### src/rtl/writeback_unit.sv
// Register-file write-port arbiter: ALU results vs. a small load-return FIFO; optional busy scoreboard (WRITEBACK_SCOREBOARD_EN).
// Latency: ALU write in the same cycle; a buffered load is written no earlier than the cycle after it is accepted.
// Backpressure: ld_ready_o drops while the FIFO is full; stall_o holds the ALU stream when the FIFO head starves.
module writeback_unit #(
    parameter int ADDRESS_WIDTH = 5,
    parameter int DATA_WIDTH    = 32,
    parameter int FIFO_DEPTH    = 2,
    parameter int STARVE_LIMIT  = 4
) (
    input  logic                          clk_i,
    input  logic                          rst_ni,
    input  logic                          alu_valid_i,
    input  logic [ADDRESS_WIDTH-1:0]      alu_rd_i,
    input  logic [DATA_WIDTH-1:0]         alu_data_i,
    input  logic                          ld_issue_i,
    input  logic [ADDRESS_WIDTH-1:0]      ld_issue_rd_i,
    input  logic                          ld_valid_i,
    input  logic [ADDRESS_WIDTH-1:0]      ld_rd_i,
    input  logic [DATA_WIDTH-1:0]         ld_data_i,
    output logic                          ld_ready_o,
    output logic [ADDRESS_WIDTH-1:0]      A3_o,
    output logic [DATA_WIDTH-1:0]         WD3_o,
    output logic                          WE3_o,
    output logic [2**ADDRESS_WIDTH-1:0]   busy_o,
    output logic                          stall_o
);

    localparam int PW = $clog2(FIFO_DEPTH);
    localparam int CW = $clog2(STARVE_LIMIT + 1);
    localparam logic [CW-1:0] LIMIT = CW'(STARVE_LIMIT);

    logic [PW:0]               wr_ptr;
    logic [PW:0]               rd_ptr;
    logic [ADDRESS_WIDTH-1:0]  mem_rd   [FIFO_DEPTH];
    logic [DATA_WIDTH-1:0]     mem_data [FIFO_DEPTH];
    logic                      ready_q;
    logic                      stall_q;
    logic [CW-1:0]             cnt_q;
    logic [CW-1:0]             cnt_next;
    logic                      empty;
    logic                      full;
    logic                      push;
    logic                      pop;
    logic                      alu_req;
    logic                      alu_win;
    logic                      fifo_win;

    assign empty      = (wr_ptr == rd_ptr);
    assign full       = (wr_ptr[PW] != rd_ptr[PW]) && (wr_ptr[PW-1:0] == rd_ptr[PW-1:0]);
    assign ld_ready_o = ready_q && !full;
    assign stall_o    = stall_q;

    // Writes are gated by rst_ni so nothing reaches the regfile while reset is held.
    assign alu_req  = alu_valid_i && (alu_rd_i != '0);
    assign fifo_win = rst_ni && !empty && (stall_q || !alu_req);
    assign alu_win  = rst_ni && alu_req && !stall_q;
    assign push     = ld_valid_i && ld_ready_o && (ld_rd_i != '0);
    assign pop      = fifo_win;

    always_comb begin
        WE3_o = 1'b0;
        A3_o  = '0;
        WD3_o = '0;
        if (fifo_win) begin
            WE3_o = 1'b1;
            A3_o  = mem_rd[rd_ptr[PW-1:0]];
            WD3_o = mem_data[rd_ptr[PW-1:0]];
        end else if (alu_win) begin
            WE3_o = 1'b1;
            A3_o  = alu_rd_i;
            WD3_o = alu_data_i;
        end
    end

    // Head lost to the ALU this cycle: count it, saturating at the limit.
    always_comb begin
        cnt_next = cnt_q;
        if (empty || pop) begin
            cnt_next = '0;
        end else if (alu_win && (cnt_q != LIMIT)) begin
            cnt_next = cnt_q + 1'b1;
        end
    end

    always_ff @(posedge clk_i or negedge rst_ni) begin
        if (!rst_ni) begin
            ready_q <= 1'b0;
            wr_ptr  <= '0;
            rd_ptr  <= '0;
            cnt_q   <= '0;
            stall_q <= 1'b0;
        end else begin
            ready_q <= 1'b1;
            if (push) begin
                wr_ptr <= wr_ptr + 1'b1;
            end
            if (pop) begin
                rd_ptr <= rd_ptr + 1'b1;
            end
            cnt_q   <= cnt_next;
            stall_q <= (cnt_next >= LIMIT);
        end
    end

    always_ff @(posedge clk_i) begin
        if (push) begin
            mem_rd[wr_ptr[PW-1:0]]   <= ld_rd_i;
            mem_data[wr_ptr[PW-1:0]] <= ld_data_i;
        end
    end

`ifdef WRITEBACK_SCOREBOARD_EN
    logic [2**ADDRESS_WIDTH-1:0] busy_q;
    logic [2**ADDRESS_WIDTH-1:0] busy_next;

    // Clear first so a same-cycle issue to the same register wins.
    always_comb begin
        busy_next = busy_q;
        if (pop) begin
            busy_next[A3_o] = 1'b0;
        end
        if (ld_issue_i && (ld_issue_rd_i != '0)) begin
            busy_next[ld_issue_rd_i] = 1'b1;
        end
        busy_next[0] = 1'b0;
    end

    always_ff @(posedge clk_i or negedge rst_ni) begin
        if (!rst_ni) begin
            busy_q <= '0;
        end else begin
            busy_q <= busy_next;
        end
    end

    assign busy_o = busy_q;
`else
    logic unused_ld_issue;
    assign unused_ld_issue = ^{ld_issue_i, ld_issue_rd_i};
    assign busy_o          = '0;
`endif

endmodule

### config.mk
export PLATFORM = asap7
export DESIGN_NAME = writeback_unit
export DESIGN_NICKNAME = d
export VERILOG_FILES = /design/src/rtl/writeback_unit.sv
export SDC_FILE = /design/constraint.sdc
export NUM_CORES = 1
export LEC_CHECK = 0
export ABC_AREA = 1
export BUFFER_PORTS_ARGS = -buffer_cell BUFx2_ASAP7_75t_R
export CORE_ASPECT_RATIO = 0.5
export CORE_UTILIZATION = 55
export CORNER = BC
export CTS_BUF_LIST = BUFx2_ASAP7_75t_R
export DETAILED_ROUTE_END_ITERATION = 7
export PLACE_DENSITY = 0.82
export SYNTH_ARGS = -nofsm -noshare
export SYNTH_HDL_FRONTEND = slang
export SYNTH_SLANG_ARGS = --single-unit
### constraint.sdc
# times in ps, capacitances in fF
create_clock -name clk_i -period 340 [get_ports clk_i]
set_clock_uncertainty 20 [all_clocks]
set_input_delay 17 -clock clk_i [delete_from_list [all_inputs] [get_ports clk_i]]
set_output_delay 17 -clock clk_i [all_outputs]
set_load 1 [all_outputs]
==> results of run 1 <==
==> cell type report <==
| cell class | count | share of cell area, % |
|---|---|---|
| multi-input combinational | 380 | 43.3 |
| tie | 41 | 1.74 |
| clock inverter | 7 | 0.438 |
| tap | 62 | 1.75 |
| timing repair buffer | 317 | 23.1 |
| inverter | 122 | 5.20 |
| clock buffer | 9 | 0.635 |
| sequential | 82 | 23.8 |
==> stage by stage <==
| step | utilization (%) | total power [mW] | std cells | hold WS [ps] | worst slack, ps |
|---|---|---|---|---|---|
| after floorplan | - | 2.00 | 708 | -19.9 | 129 |
| after global placement | 61.8 | 2.12 | 821 | 1.28 | 81.5 |
| after detailed placement | 61.8 | 2.13 | 821 | 1.61 | 79.0 |
| after CTS | 71.1 | 2.38 | 1006 | -30.7 | 21.3 |
| after global routing | 71.8 | 2.48 | 1020 | 0.461 | 11.7 |
| final | 71.8 | 2.38 | 1020 | 2.45 | 22.7 |
==> flip-flops by register name, summed over array words and instances (netlist names) <==
register,count
mem_rd,10
cnt_q,3
mem_data,64
rd_ptr,2
ready_q,1
wr_ptr,2
==> critical path: stages, from the launching register on <==
cell                     delay, ps
DFFASRHQNx1_ASAP7_75t_R         66
XOR2x2_ASAP7_75t_R              34
NOR2x2_ASAP7_75t_R              13
NOR2x2_ASAP7_75t_R              13
NAND2x2_ASAP7_75t_R             36
BUFx6f_ASAP7_75t_R              31
OAI22x1_ASAP7_75t_R             13
BUFx2_ASAP7_75t_R               16
==> per-layer routing <==
metal | global-route usage (%) | up-vias | part of all wire [%]
M7 | 0 | - | 0
M6 | 0 | 0 | 0
M5 | 2.89 | 0 | 4.4
M4 | 3.40 | 82 | 9.7
M3 | 20.9 | 307 | 50
M2 | 20.1 | 3318 | 36
M1 | - | 2606 | -
==> final timing paths <==
kind | startpoint | end | slack [ps] | cells after the start
max | wr_ptr[0]$_DFFE_PN0P_ | WD3_o[3] | 23 | 7
min | ld_data_i[21] | mem_data[1][21]$_DFFE_PP_ | 2 | 6
max reg2reg | wr_ptr[0]$_DFFE_PN0P_ | mem_data[0][21]$_DFFE_PP_ | 71 | 8
min reg2reg | cnt_q[2]$_DFF_PN0_ | cnt_q[2]$_DFF_PN0_ | 22 | 1
max in group asynchronous | rst_ni | wr_ptr[1]$_DFFE_PN0P_ | 275 | 6
min in group asynchronous | rst_ni | cnt_q[2]$_DFF_PN0_ | 7 | 6
==> cells in the final DEF (no fill, tap or decap), types with 4 or more instances in the layout <==
| cell type | n |
|---|---|
| AO21x1_ASAP7_75t_R | 38 |
| AOI21x1_ASAP7_75t_R | 7 |
| BUFx2_ASAP7_75t_R | 309 |
| BUFx3_ASAP7_75t_R | 8 |
| BUFx6f_ASAP7_75t_R | 9 |
| DFFASRHQNx1_ASAP7_75t_R | 8 |
| DFFHQNx1_ASAP7_75t_R | 74 |
| INVx1_ASAP7_75t_R | 122 |
| NAND2x1_ASAP7_75t_R | 80 |
| NAND3x1_ASAP7_75t_R | 76 |
| NOR2x1_ASAP7_75t_R | 44 |
| NOR3x1_ASAP7_75t_R | 4 |
| OAI21x1_ASAP7_75t_R | 79 |
| OAI22x1_ASAP7_75t_R | 37 |
| TIEHIx1_ASAP7_75t_R | 9 |
| TIELOx1_ASAP7_75t_R | 32 |
| XOR2x2_ASAP7_75t_R | 6 |
==> power groups by stage <==
stage               Clock [mW]  Combinational [mW]  Sequential [mW]
floorplan                    0                1.26            0.746
global route             0.187                1.54            0.754
CTS                      0.176                1.46            0.745
detailed placement           0                1.37            0.761
finish                   0.175                1.46            0.745
global placement             0                1.36            0.759
==> logic make-up (layout without fill, tap and decap cells) <==
logic type	after synthesis	in the layout	synth area share, %
xor gates and xnor gates	8	8	1.59
buffers and inverters	205	455	15.2
DFF	82	82	30.2
AOI/OAI and AO/OA	161	161	23.0
other	2	41	0.107
and+or+nand+nor	211	211	29.9
==> insert_results.sql, run 1 <==
INSERT INTO impl_metrics (metric_group, metric, value, unit) VALUES
('floorplanning', 'chipHeight', '10.6', 'microns'),
('synth', 'largest_area_contributor_in_the_synthesized_netlist', 'DFFHQNx1_ASAP7_75t_R', ''),
('drt', 'm2Wirelength', '571', 'microns'),
('finish', 'num-nets-final', '1037', ''),
('clocking', 'cts_hold_buffers', '169', ''),
('pwr', 'power.static_leakage', '58.4', 'nW'),
('finish', 'finish.instance_area', '103', 'sq um'),
('synth', 'netlist_instances', '669', ''),
('clocking', 'clock-sinks', '82', ''),
('finish', 'multi_input_comb_area', '44.7', 'sq um'),
('clocking', 'ctsResizeCount', '0', ''),
('synth', 'ys_types', '21', ''),
('critical_path', 'cp_data_arrival_time', '280', 'ps'),
('timing', 'finalWorstPathRequiredPeriod', '317', 'ps'),
('critical_path', 'critPathRequiredTime', '303', 'ps'),
('placement', 'numPortBuffers', '117', ''),
('global_routing', 'maximum_number_of_pins_on_one_net_before_global_route_repair', '77', ''),
('timing', 'tightest_slew', '156', 'ps'),
('drt', 'drc', '0', ''),
('synth', 'synthArstFlopShare', '9.76', '%'),
('critical_path', 'endpoint_kind', 'output pin', ''),
('critical_path', 'cp_max_fo', '16', ''),
('floorplanning', 'die_width', '19.2', 'microns'),
('drt', 'count_of_tritonroute_iterations_in_the_first_routing_pass', '4', ''),
('global_routing', 'grt_pass1_vias', '6267', ''),
('timing', 'hold_viol', '0', ''),
('clocking', 'ctsRootBufferMaster', 'BUFx2_ASAP7_75t_R', ''),
('clocking', 'cts_inserted_buffers', '9', ''),
('pwr', 'power.internal', '1.27', 'mW'),
('clocking', 'maximum_level_of_the_cts_h_tree', '3', ''),
('timing', 'report.final.slew_viol_count', '0', ''),
('drt', 'detailed_router_s_first_iteration_violation_count', '84', ''),
('synth', 'yosys-top-cells-area', 'DFFHQNx1_ASAP7_75t_R (26%), NAND3x1_ASAP7_75t_R (15%), OAI21x1_ASAP7_75t_R (11%), NAND2x1_ASAP7_75t_R (8.9%), OAI22x1_ASAP7_75t_R (6.6%)', ''),
('synth', 'synth-warning-count', '1', ''),
('placement', 'post-dp-hpwl', '1020', 'microns'),
('floorplanning', 'number_of_core_rows', '31', ''),
('synth', 'ys.flop_type', 'DFFHQNx1_ASAP7_75t_R', ''),
('floorplanning', 'pin_count', '156', ''),
('finish', 'area_growth_syn_to_layout', '26.6', '%'),
('pwr', 'switchingPower', '1.11', 'mW'),
('finish', 'post_route_cells_drive_above_1_share', '36.2', '%'),
('finish', 'antenna_cells_inserted', '0', ''),
('global_routing', 'grt_first_pass_wirelength', '2640', 'microns'),
('run', 'drv_cap', '0', ''),
('timing', 'maximum_clock_rate', '3150', 'MHz'),
('timing', 'maxSlewHeadroom', '51.2', '%'),
('placement', 'place_congestion', '0.533', ''),
('critical_path', 'critical_path.startpoint_type', 'register', ''),
('timing', 'grt_setup_unrepaired', 'false', ''),
('synth', 'ys_seq_elements', '82', ''),
('drt', 'drt-wirelength-per-cell', '1.55', 'microns'),
('synth', 'synthTopCellsByCount', 'INVx1_ASAP7_75t_R (122), NAND2x1_ASAP7_75t_R (83), OAI21x1_ASAP7_75t_R (79)', ''),
('placement', 'placed_area', '88.8', 'sq um'),
('pwr', 'power-per-cell-area', '23100', 'nW/um^2'),
('floorplanning', 'starting_utilization_of_the_core_area', '56.8', '%'),
('global_routing', 'total_congestion_overflow', '0', ''),
('pwr', 'seq_power_share', '31.2', '%'),
('clocking', 'clk_latency', '49', 'ps'),
('run_status', 'run_status', 'complete, no violations', ''),
('floorplanning', 'core_area', '144', 'sq um'),
('pwr', 'clockPowerShare', '7.3', '%'),
('pwr', 'combPwrFrac', '61.4', '%'),
('timing', 'setup_viol', '0', ''),
('synth', 'netlist.area_leader.share', '26.4', '%'),
('drt', 'detail_route.vias_per_cell', '6.19', ''),
('pwr', 'vdd.ir_drop.worst', '11.3', 'mV'),
('synth', 'yosys.cell_count.top_type', 'INVx1_ASAP7_75t_R', ''),
('drt', 'wirelength', '1580', 'microns'),
('synth', 'mappedNetlistArea', '81.6', 'sq um'),
('timing', 'finalSetupTns', '0', 'ps'),
('clocking', 'maximum_root_to_sink_buffer_count', '2', '');
(Power assumes the default switching activity.)
==> inputs of run 2 (changes only) <==
Settings changed: CTS_BUF_LIST BUFx2_ASAP7_75t_R to BUFx4_ASAP7_75t_R.
==> insert_results.sql, run 2 (same netlist as run 1, synthesis figures left out) <==
INSERT INTO impl_metrics (metric_group, metric, value, unit) VALUES
('placement', 'place_congestion', '0.533', ''),
('global_routing', 'total_congestion_overflow', '0', ''),
('timing', 'final_min_period_over_clock_period', '92.5', '%'),
('clocking', 'clk_latency', '48', 'ps'),
('pwr', 'vdd.ir_drop.worst', '11.1', 'mV'),
('finish', 'mostFrequentLayoutCells', 'BUFx2_ASAP7_75t_R (282), INVx1_ASAP7_75t_R (122), NAND2x1_ASAP7_75t_R (80), OAI21x1_ASAP7_75t_R (79), NAND3x1_ASAP7_75t_R (76)', ''),
('finish', 'post_route_cells_drive_above_1_share', '35.0', '%'),
('run', 'drv_cap', '0', ''),
('timing', 'maximum_clock_rate', '3180', 'MHz'),
('drt', 'via_count', '6245', ''),
('clocking', 'tritoncts', 'built', ''),
('global_routing', 'grt_pass1_vias', '6291', ''),
('critical_path', 'critPathRequiredTime', '303', 'ps'),
('finish', 'largest_register_ff_count', '64', ''),
('clocking', 'ctsRootBufferMaster', 'BUFx4_ASAP7_75t_R', ''),
('clocking', 'cts_inserted_buffers', '9', ''),
('drt', 'm2Wirelength', '568', 'microns'),
('floorplanning', 'die_width', '19.2', 'microns'),
('timing', 'report.final.slew_viol_count', '0', ''),
('pwr', 'total_power', '2.38', 'mW'),
('drt', 'detail_route.vias_per_cell', '6.23', ''),
('placement', 'placed_cells', '821', ''),
('clocking', 'post_cts_clock_slew_at_the_launch_and_capture_registers_of_the_worst_setup_and_hold_paths', '19', 'ps'),
('finish', 'num-nets-final', '1019', ''),
('drt', 'routed-wl-m3', '782', 'microns'),
('global_routing', 'grt_first_pass_wirelength', '2650', 'microns'),
('timing', 'finalWorstPathRequiredPeriod', '314', 'ps'),
('floorplanning', 'pin_count', '156', ''),
('drt', 'drc', '0', ''),
('finish', 'antenna_cells_inserted', '0', ''),
('critical_path', 'critical_path.startpoint_type', 'register', ''),
('pwr', 'power.static_leakage', '57.9', 'nW'),
('floorplanning', 'core_area', '144', 'sq um'),
('critical_path', 'timing.critical_path.slowest_cell_delay', '63', 'ps'),
('critical_path', 'cp_max_fo', '16', ''),
('drt', 'detailed_router_s_first_iteration_violation_count', '59', ''),
('drt', 'routed-wl-m4', '154', 'microns'),
('critical_path', 'cp_data_arrival_time', '277', 'ps'),
('timing', 'final.setup.worst_slack', '25.5', 'ps'),
('timing', 'setup_viol', '0', ''),
('global_routing', 'maximum_number_of_pins_on_one_net_before_global_route_repair', '77', ''),
('hold_path', 'hp-class', 'in -> async', ''),
('clocking', 'maximum_level_of_the_cts_h_tree', '3', ''),
('critical_path', 'endpoint_kind', 'output pin', ''),
('finish', 'layout_commonest_cell', 'BUFx2_ASAP7_75t_R', ''),
('drt', 'postRouteAntennaNets', '0', ''),
('floorplanning', 'design.die.area', '204', 'sq um'),
('floorplanning', 'starting_utilization_of_the_core_area', '56.8', '%'),
('drt', 'count_of_tritonroute_iterations_in_the_first_routing_pass', '6', ''),
('placement', 'post-dp-hpwl', '1020', 'microns'),
('timing', 'tightest_slew', '156', 'ps'),
('timing', 'worst_hold_slack', '1.60', 'ps'),
('clocking', 'maximum_root_to_sink_buffer_count', '2', ''),
('timing', 'hold_viol', '0', ''),
('drt', 'drt-wirelength-per-cell', '1.57', 'microns'),
('clocking', 'clock-sinks', '82', ''),
('critical_path', 'cp_slowest_cell', 'DFFASRHQNx1_ASAP7_75t_R', ''),
('floorplanning', 'chipHeight', '10.6', 'microns'),
('pwr', 'power-per-cell-area', '23300', 'nW/um^2'),
('run_status', 'run_status', 'complete, no violations', ''),
('placement', 'pre_cts_ws', '79.0', 'ps'),
('floorplanning', 'number_of_core_rows', '31', ''),
('timing', 'maxSlewHeadroom', '51.1', '%'),
('critical_path', 'crit_path_cell_trace', 'XOR2x2 > NOR2x2 > NOR2x2 > NAND2x2 > BUFx6f > OAI22x1 > BUFx2', ''),
('critical_path', 'worst-setup-path-type', 'reg -> out', ''),
('global_routing', 'aggregate_global_route_resource_usage', '9.83', '%'),
('clocking', 'post_cts.repair.setup_buffers', '0', ''),
('timing', 'finalSetupTns', '0', 'ps'),
('critical_path', 'timing.critical_path.mode_cell', 'NOR2x2_ASAP7_75t_R', ''),
('critical_path', 'timing.reg2reg.setup_slack', '79', 'ps'),
('timing', 'grt_setup_unrepaired', 'false', ''),
('finish', 'final_non_filler_cells', '1002', ''),
('placement', 'numPortBuffers', '117', ''),
('finish', 'area_growth_syn_to_layout', '25.3', '%'),
('drt', 'wirelength', '1580', 'microns');
run 2: repair_timing:
action                                  CTS  global route
gates resized for setup                   0             0
hold buffers                            165             0
hold endpoints to repair                 86             0
endpoints found under the setup margin    0             0
run 2: worst max-delay path, delay by kind of cell (launching register included):
| family | cells | cell delay (ps) |
|---|---|---|
| AO/OA/AOI/OAI | 1 | 13 |
| buffers and inverters | 2 | 47 |
| XOR/XNOR | 1 | 34 |
| flip-flops | 1 | 63 |
| AND/OR/NAND/NOR | 3 | 63 |
run 2: path summary, 6_finish.rpt:
kind	start	end	depth (start not counted)
min	rst_ni	cnt_q[2]$_DFF_PN0_	5
max in group asynchronous	rst_ni	wr_ptr[0]$_DFFE_PN0P_	5
max	wr_ptr[0]$_DFFE_PN0P_	WD3_o[3]	7
min reg2reg	cnt_q[2]$_DFF_PN0_	cnt_q[2]$_DFF_PN0_	1
min in group clk_i	ld_data_i[14]	mem_data[1][14]$_DFFE_PP_	6
max reg2reg	wr_ptr[0]$_DFFE_PN0P_	mem_data[0][20]$_DFFE_PP_	7
run 2: metrics by stage:
step / area [sq um] / util, %
after floorplan: 83.3 / -
after global placement: 88.8 / 61.8
after detailed placement: 88.8 / 61.8
after CTS: 102 / 71.1
after global routing: 102 / 71.1
final: 102 / 71.1
run 2: area by class of cell:
| cell class | count | area (sq um) |
|---|---|---|
| Clock buffer | 9 | 0.919 |
| Tap cell | 62 | 1.81 |
| Multi-Input combinational cell | 380 | 44.7 |
| Clock inverter | 7 | 0.452 |
| Tie cell | 41 | 1.79 |
| Inverter | 122 | 5.37 |
| Timing Repair Buffer | 299 | 22.6 |
| Sequential cell | 82 | 24.6 |
| Fill cell | 719 | 41.5 |
run 2: metal layers:
| layer | vias up | share of wire, % | global-route usage, % |
|---|---|---|---|
| M7 | - | 0 | 0 |
| M4 | 85 | 9.8 | 3.38 |
| M2 | 3281 | 36 | 20.0 |
| M6 | 0 | 0 | 0 |
| M1 | 2570 | - | - |
| M5 | 0 | 4.4 | 2.93 |
| M3 | 309 | 50 | 21.3 |
run 2: where the power goes:
group / internal [mW] / switching [mW]
clock network: 0.0718 / 0.131
registers: 0.664 / 0.0812
logic: 0.542 / 0.893
total: 1.28 / 1.10
==> inputs of run 3 (changes only) <==
Settings changed: BUFFER_PORTS_ARGS -buffer_cell BUFx2_ASAP7_75t_R to unset, CAP_MARGIN set to 20, DONT_BUFFER_PORTS set to 1, PLACE_DENSITY 0.82 to 0.73.
==> insert_results.sql, run 3 (same netlist as run 1, synthesis figures left out) <==
INSERT INTO impl_metrics (metric_group, metric, value, unit) VALUES
('run_status', 'run_status', 'finished, violations left', ''),
('run_status', 'violations', 'negative hold slack', ''),
('pwr', 'power-per-cell-area', '24800', 'nW/um^2'),
('placement', 'post-dp-hpwl', '970', 'microns'),
('global_routing', 'grt_pass1_vias', '5591', ''),
('drt', 'via_count', '6136', ''),
('global_routing', 'global_routing_usage_on_m2', '19.0', '%'),
('global_routing', 'total_congestion_overflow', '0', ''),
('hold_path', 'hp-class', 'in -> reg', ''),
('timing', 'hold_viol', '2', ''),
('timing', 'setup_viol', '0', ''),
('critical_path', 'crit_path_cell_trace', 'XOR2x2 > NOR2x2 > NOR2x2 > NAND2x2 > BUFx6f > OAI22x1', ''),
('clocking', 'tritoncts', 'built', ''),
('timing', 'report.final.slew_viol_count', '0', ''),
('finish', 'multi_input_comb_area', '44.7', 'sq um'),
('timing', 'maxSlewHeadroom', '42.6', '%'),
('critical_path', 'critical_path.top_delay_family', 'simple AND/OR/NAND/NOR gates', ''),
('global_routing', 'maximum_number_of_pins_on_one_net_before_global_route_repair', '77', ''),
('clocking', 'maximum_level_of_the_cts_h_tree', '3', ''),
('placement', 'numPortBuffers', '0', ''),
('pwr', 'total_power', '2.48', 'mW'),
('finish', 'num-nets-final', '986', ''),
('critical_path', 'cp_data_arrival_time', '269', 'ps'),
('global_routing', 'busiest_layer', 'M2', ''),
('finish', 'fill_cells', '725', ''),
('critical_path', 'endpoint_kind', 'output pin', ''),
('floorplanning', 'chipHeight', '10.6', 'microns'),
('pwr', 'combPwrFrac', '61.1', '%'),
('global_routing', 'aggregate_global_route_resource_usage', '9.25', '%'),
('critical_path', 'worst-setup-path-type', 'reg -> out', ''),
('finish', 'layout_commonest_cell', 'BUFx2_ASAP7_75t_R', ''),
('pwr', 'vdd.ir_drop.worst', '6.67', 'mV'),
('critical_path', 'cp_slowest_cell', 'DFFASRHQNx1_ASAP7_75t_R', ''),
('floorplanning', 'die_width', '19.2', 'microns'),
('finish', 'mostFrequentLayoutCells', 'BUFx2_ASAP7_75t_R (251), INVx1_ASAP7_75t_R (121), NAND2x1_ASAP7_75t_R (80), OAI21x1_ASAP7_75t_R (79), NAND3x1_ASAP7_75t_R (76)', ''),
('floorplanning', 'pin_count', '156', ''),
('timing', 'finalSetupTns', '0', 'ps'),
('drt', 'drt-wirelength-per-cell', '1.67', 'microns'),
('global_routing', 'grt_first_pass_wirelength', '2450', 'microns'),
('finish', 'largest_register_ff_count', '64', ''),
('finish', 'post_route_cells_drive_above_1_share', '32.7', '%'),
('critical_path', 'worstPathBufferInverterCount', '1', ''),
('critical_path', 'critical_path.reg2reg.endpoint', 'mem_data[0][14]$_DFFE_PP_', ''),
('critical_path', 'critPathRequiredTime', '303', 'ps'),
('clocking', 'ctsRootBufferMaster', 'BUFx4_ASAP7_75t_R', ''),
('drt', 'detail_route.vias_per_cell', '6.33', ''),
('drt', 'postRouteAntennaNets', '0', ''),
('timing', 'tightest_slew', '184', 'ps'),
('critical_path', 'timing.critical_path.slowest_cell_delay', '61', 'ps'),
('floorplanning', 'starting_utilization_of_the_core_area', '56.8', '%'),
('critical_path', 'cp_max_fo', '20', ''),
('drt', 'detailed_router_s_first_iteration_violation_count', '91', ''),
('floorplanning', 'core_area', '144', 'sq um'),
('pwr', 'clockPowerShare', '8.8', '%'),
('finish', 'final-seq-area', '24.6', 'sq um'),
('clocking', 'post_cts_clock_slew_at_the_launch_and_capture_registers_of_the_worst_setup_and_hold_paths', '19', 'ps'),
('hold_path', 'hold_end', 'wr_ptr[1]$_DFFE_PN0P_', ''),
('clocking', 'cts_hold_buffers', '144', ''),
('hold_path', 'holdPathStages', '5', ''),
('placement', 'pre_cts_ws', '85.8', 'ps'),
('hold_path', 'worstHoldStart', 'ld_valid_i', ''),
('pwr', 'power.internal', '1.35', 'mW'),
('drt', 'drc', '0', ''),
('floorplanning', 'number_of_core_rows', '31', ''),
('clocking', 'post_cts.repair.setup_buffers', '0', ''),
('pwr', 'seq_power_share', '30.1', '%'),
('placement', 'place_congestion', '0.521', ''),
('critical_path', 'worst-r2r-cell-count', '8', ''),
('timing', 'final_min_period_over_clock_period', '90.1', '%'),
('timing', 'grt_setup_unrepaired', 'false', ''),
('clocking', 'clk_latency', '47', 'ps'),
('critical_path', 'timing.critical_path.mode_cell', 'NOR2x2_ASAP7_75t_R', ''),
('pwr', 'power.static_leakage', '57.9', 'nW'),
('floorplanning', 'design.die.area', '204', 'sq um'),
('run', 'drv_cap', '0', ''),
('global_routing', 'gr-usage-m4', '4.40', '%'),
('critical_path', 'rr_startpoint', 'wr_ptr[0]$_DFFE_PN0P_', ''),
('clocking', 'cts_inserted_buffers', '9', ''),
('timing', 'worst_hold_slack', '-1.47', 'ps'),
('drt', 'wirelength', '1620', 'microns'),
('timing', 'final.setup.worst_slack', '33.7', 'ps'),
('critical_path', 'timing.reg2reg.setup_slack', '70', 'ps'),
('finish', 'antenna_cells_inserted', '0', ''),
('drt', 'count_of_tritonroute_iterations_in_the_first_routing_pass', '3', ''),
('clocking', 'maximum_root_to_sink_buffer_count', '2', ''),
('finish', 'area_growth_syn_to_layout', '22.4', '%'),
('pwr', 'switchingPower', '1.13', 'mW'),
('timing', 'maximum_clock_rate', '3260', 'MHz'),
('pwr', 'power_switching_share', '45.6', '%'),
('critical_path', 'critical_path.startpoint_type', 'register', ''),
('clocking', 'ctsResizeCount', '0', ''),
('clocking', 'clock-sinks', '82', ''),
('global_routing', 'm3_usage', '18.5', '%'),
('timing', 'finalWorstPathRequiredPeriod', '306', 'ps');
run 3: cell count changes in the layout (fill, tap and decap cells not counted):
cell               delta
BUFx4_ASAP7_75t_R     +2
BUFx2_ASAP7_75t_R    -31
INVx3_ASAP7_75t_R     +1
INVx1_ASAP7_75t_R     -1
INVx2_ASAP7_75t_R     -2
BUFx3_ASAP7_75t_R     -2
run 3: power groups by stage:
stage               Clock, mW  Combinational, mW  Sequential (mW)
floorplan                   0               1.26            0.746
global placement            0               1.29            0.760
detailed placement          0               1.29            0.761
CTS                     0.220               1.43            0.746
global route            0.229               1.58            0.755
finish                  0.218               1.51            0.745
run 3: layer usage:
metal / part of all wire (%) / up-vias / wire length, microns
M5: 4.1 / 0 / 66
M4: 11 / 78 / 180
M3: 49 / 345 / 798
M2: 36 / 3209 / 578
M7: 0 / - / 0
M1: - / 2504 / -
M6: 0 / 0 / 0
run 3: worst max-delay path by stage:
stage | from | to | cells after the start
floorplan | cnt_q[2]$_DFF_PN0_ | A3_o[0] | 7
global placement | wr_ptr[0]$_DFFE_PN0P_ | A3_o[0] | 6
detailed placement | wr_ptr[0]$_DFFE_PN0P_ | A3_o[2] | 6
CTS | wr_ptr[0]$_DFFE_PN0P_ | A3_o[2] | 6
global route | wr_ptr[0]$_DFFE_PN0P_ | A3_o[2] | 6
finish | wr_ptr[0]$_DFFE_PN0P_ | WD3_o[25] | 6
run 3: stage by stage:
stage          hold slack, ps  area [sq um]  std cells  utilization, %
6_report                -1.47          99.9        969            69.5
5_1_grt                 0.105          99.9        969            69.5
2_1_floorplan           -19.9          83.3        708               -
4_1_cts                 -49.0          92.1        862            64.1
3_3_place_gp            -19.5          80.1        702            55.7
3_5_place_dp            -19.5          80.1        702            55.7
run 3: worst reg2reg max path, stage by stage, from the launching register on:
cell                     delay (ps)
DFFASRHQNx1_ASAP7_75t_R          61
XOR2x2_ASAP7_75t_R               34
OAI21x1_ASAP7_75t_R              15
NOR2x2_ASAP7_75t_R               38
BUFx6f_ASAP7_75t_R               38
NAND3x1_ASAP7_75t_R              26
BUFx2_ASAP7_75t_R                20
NAND2x1_ASAP7_75t_R               6
BUFx2_ASAP7_75t_R                14
run 3: area by class of cell:
type / instances / area share, %
multi-input cells: 380 / 44.7
flip-flops and latches: 82 / 24.6
repair buffers: 266 / 20.2
inverters: 122 / 5.37
well taps: 62 / 1.81
tie cells: 41 / 1.80
clock buffers: 11 / 1.12
clock inverters: 5 / 0.365
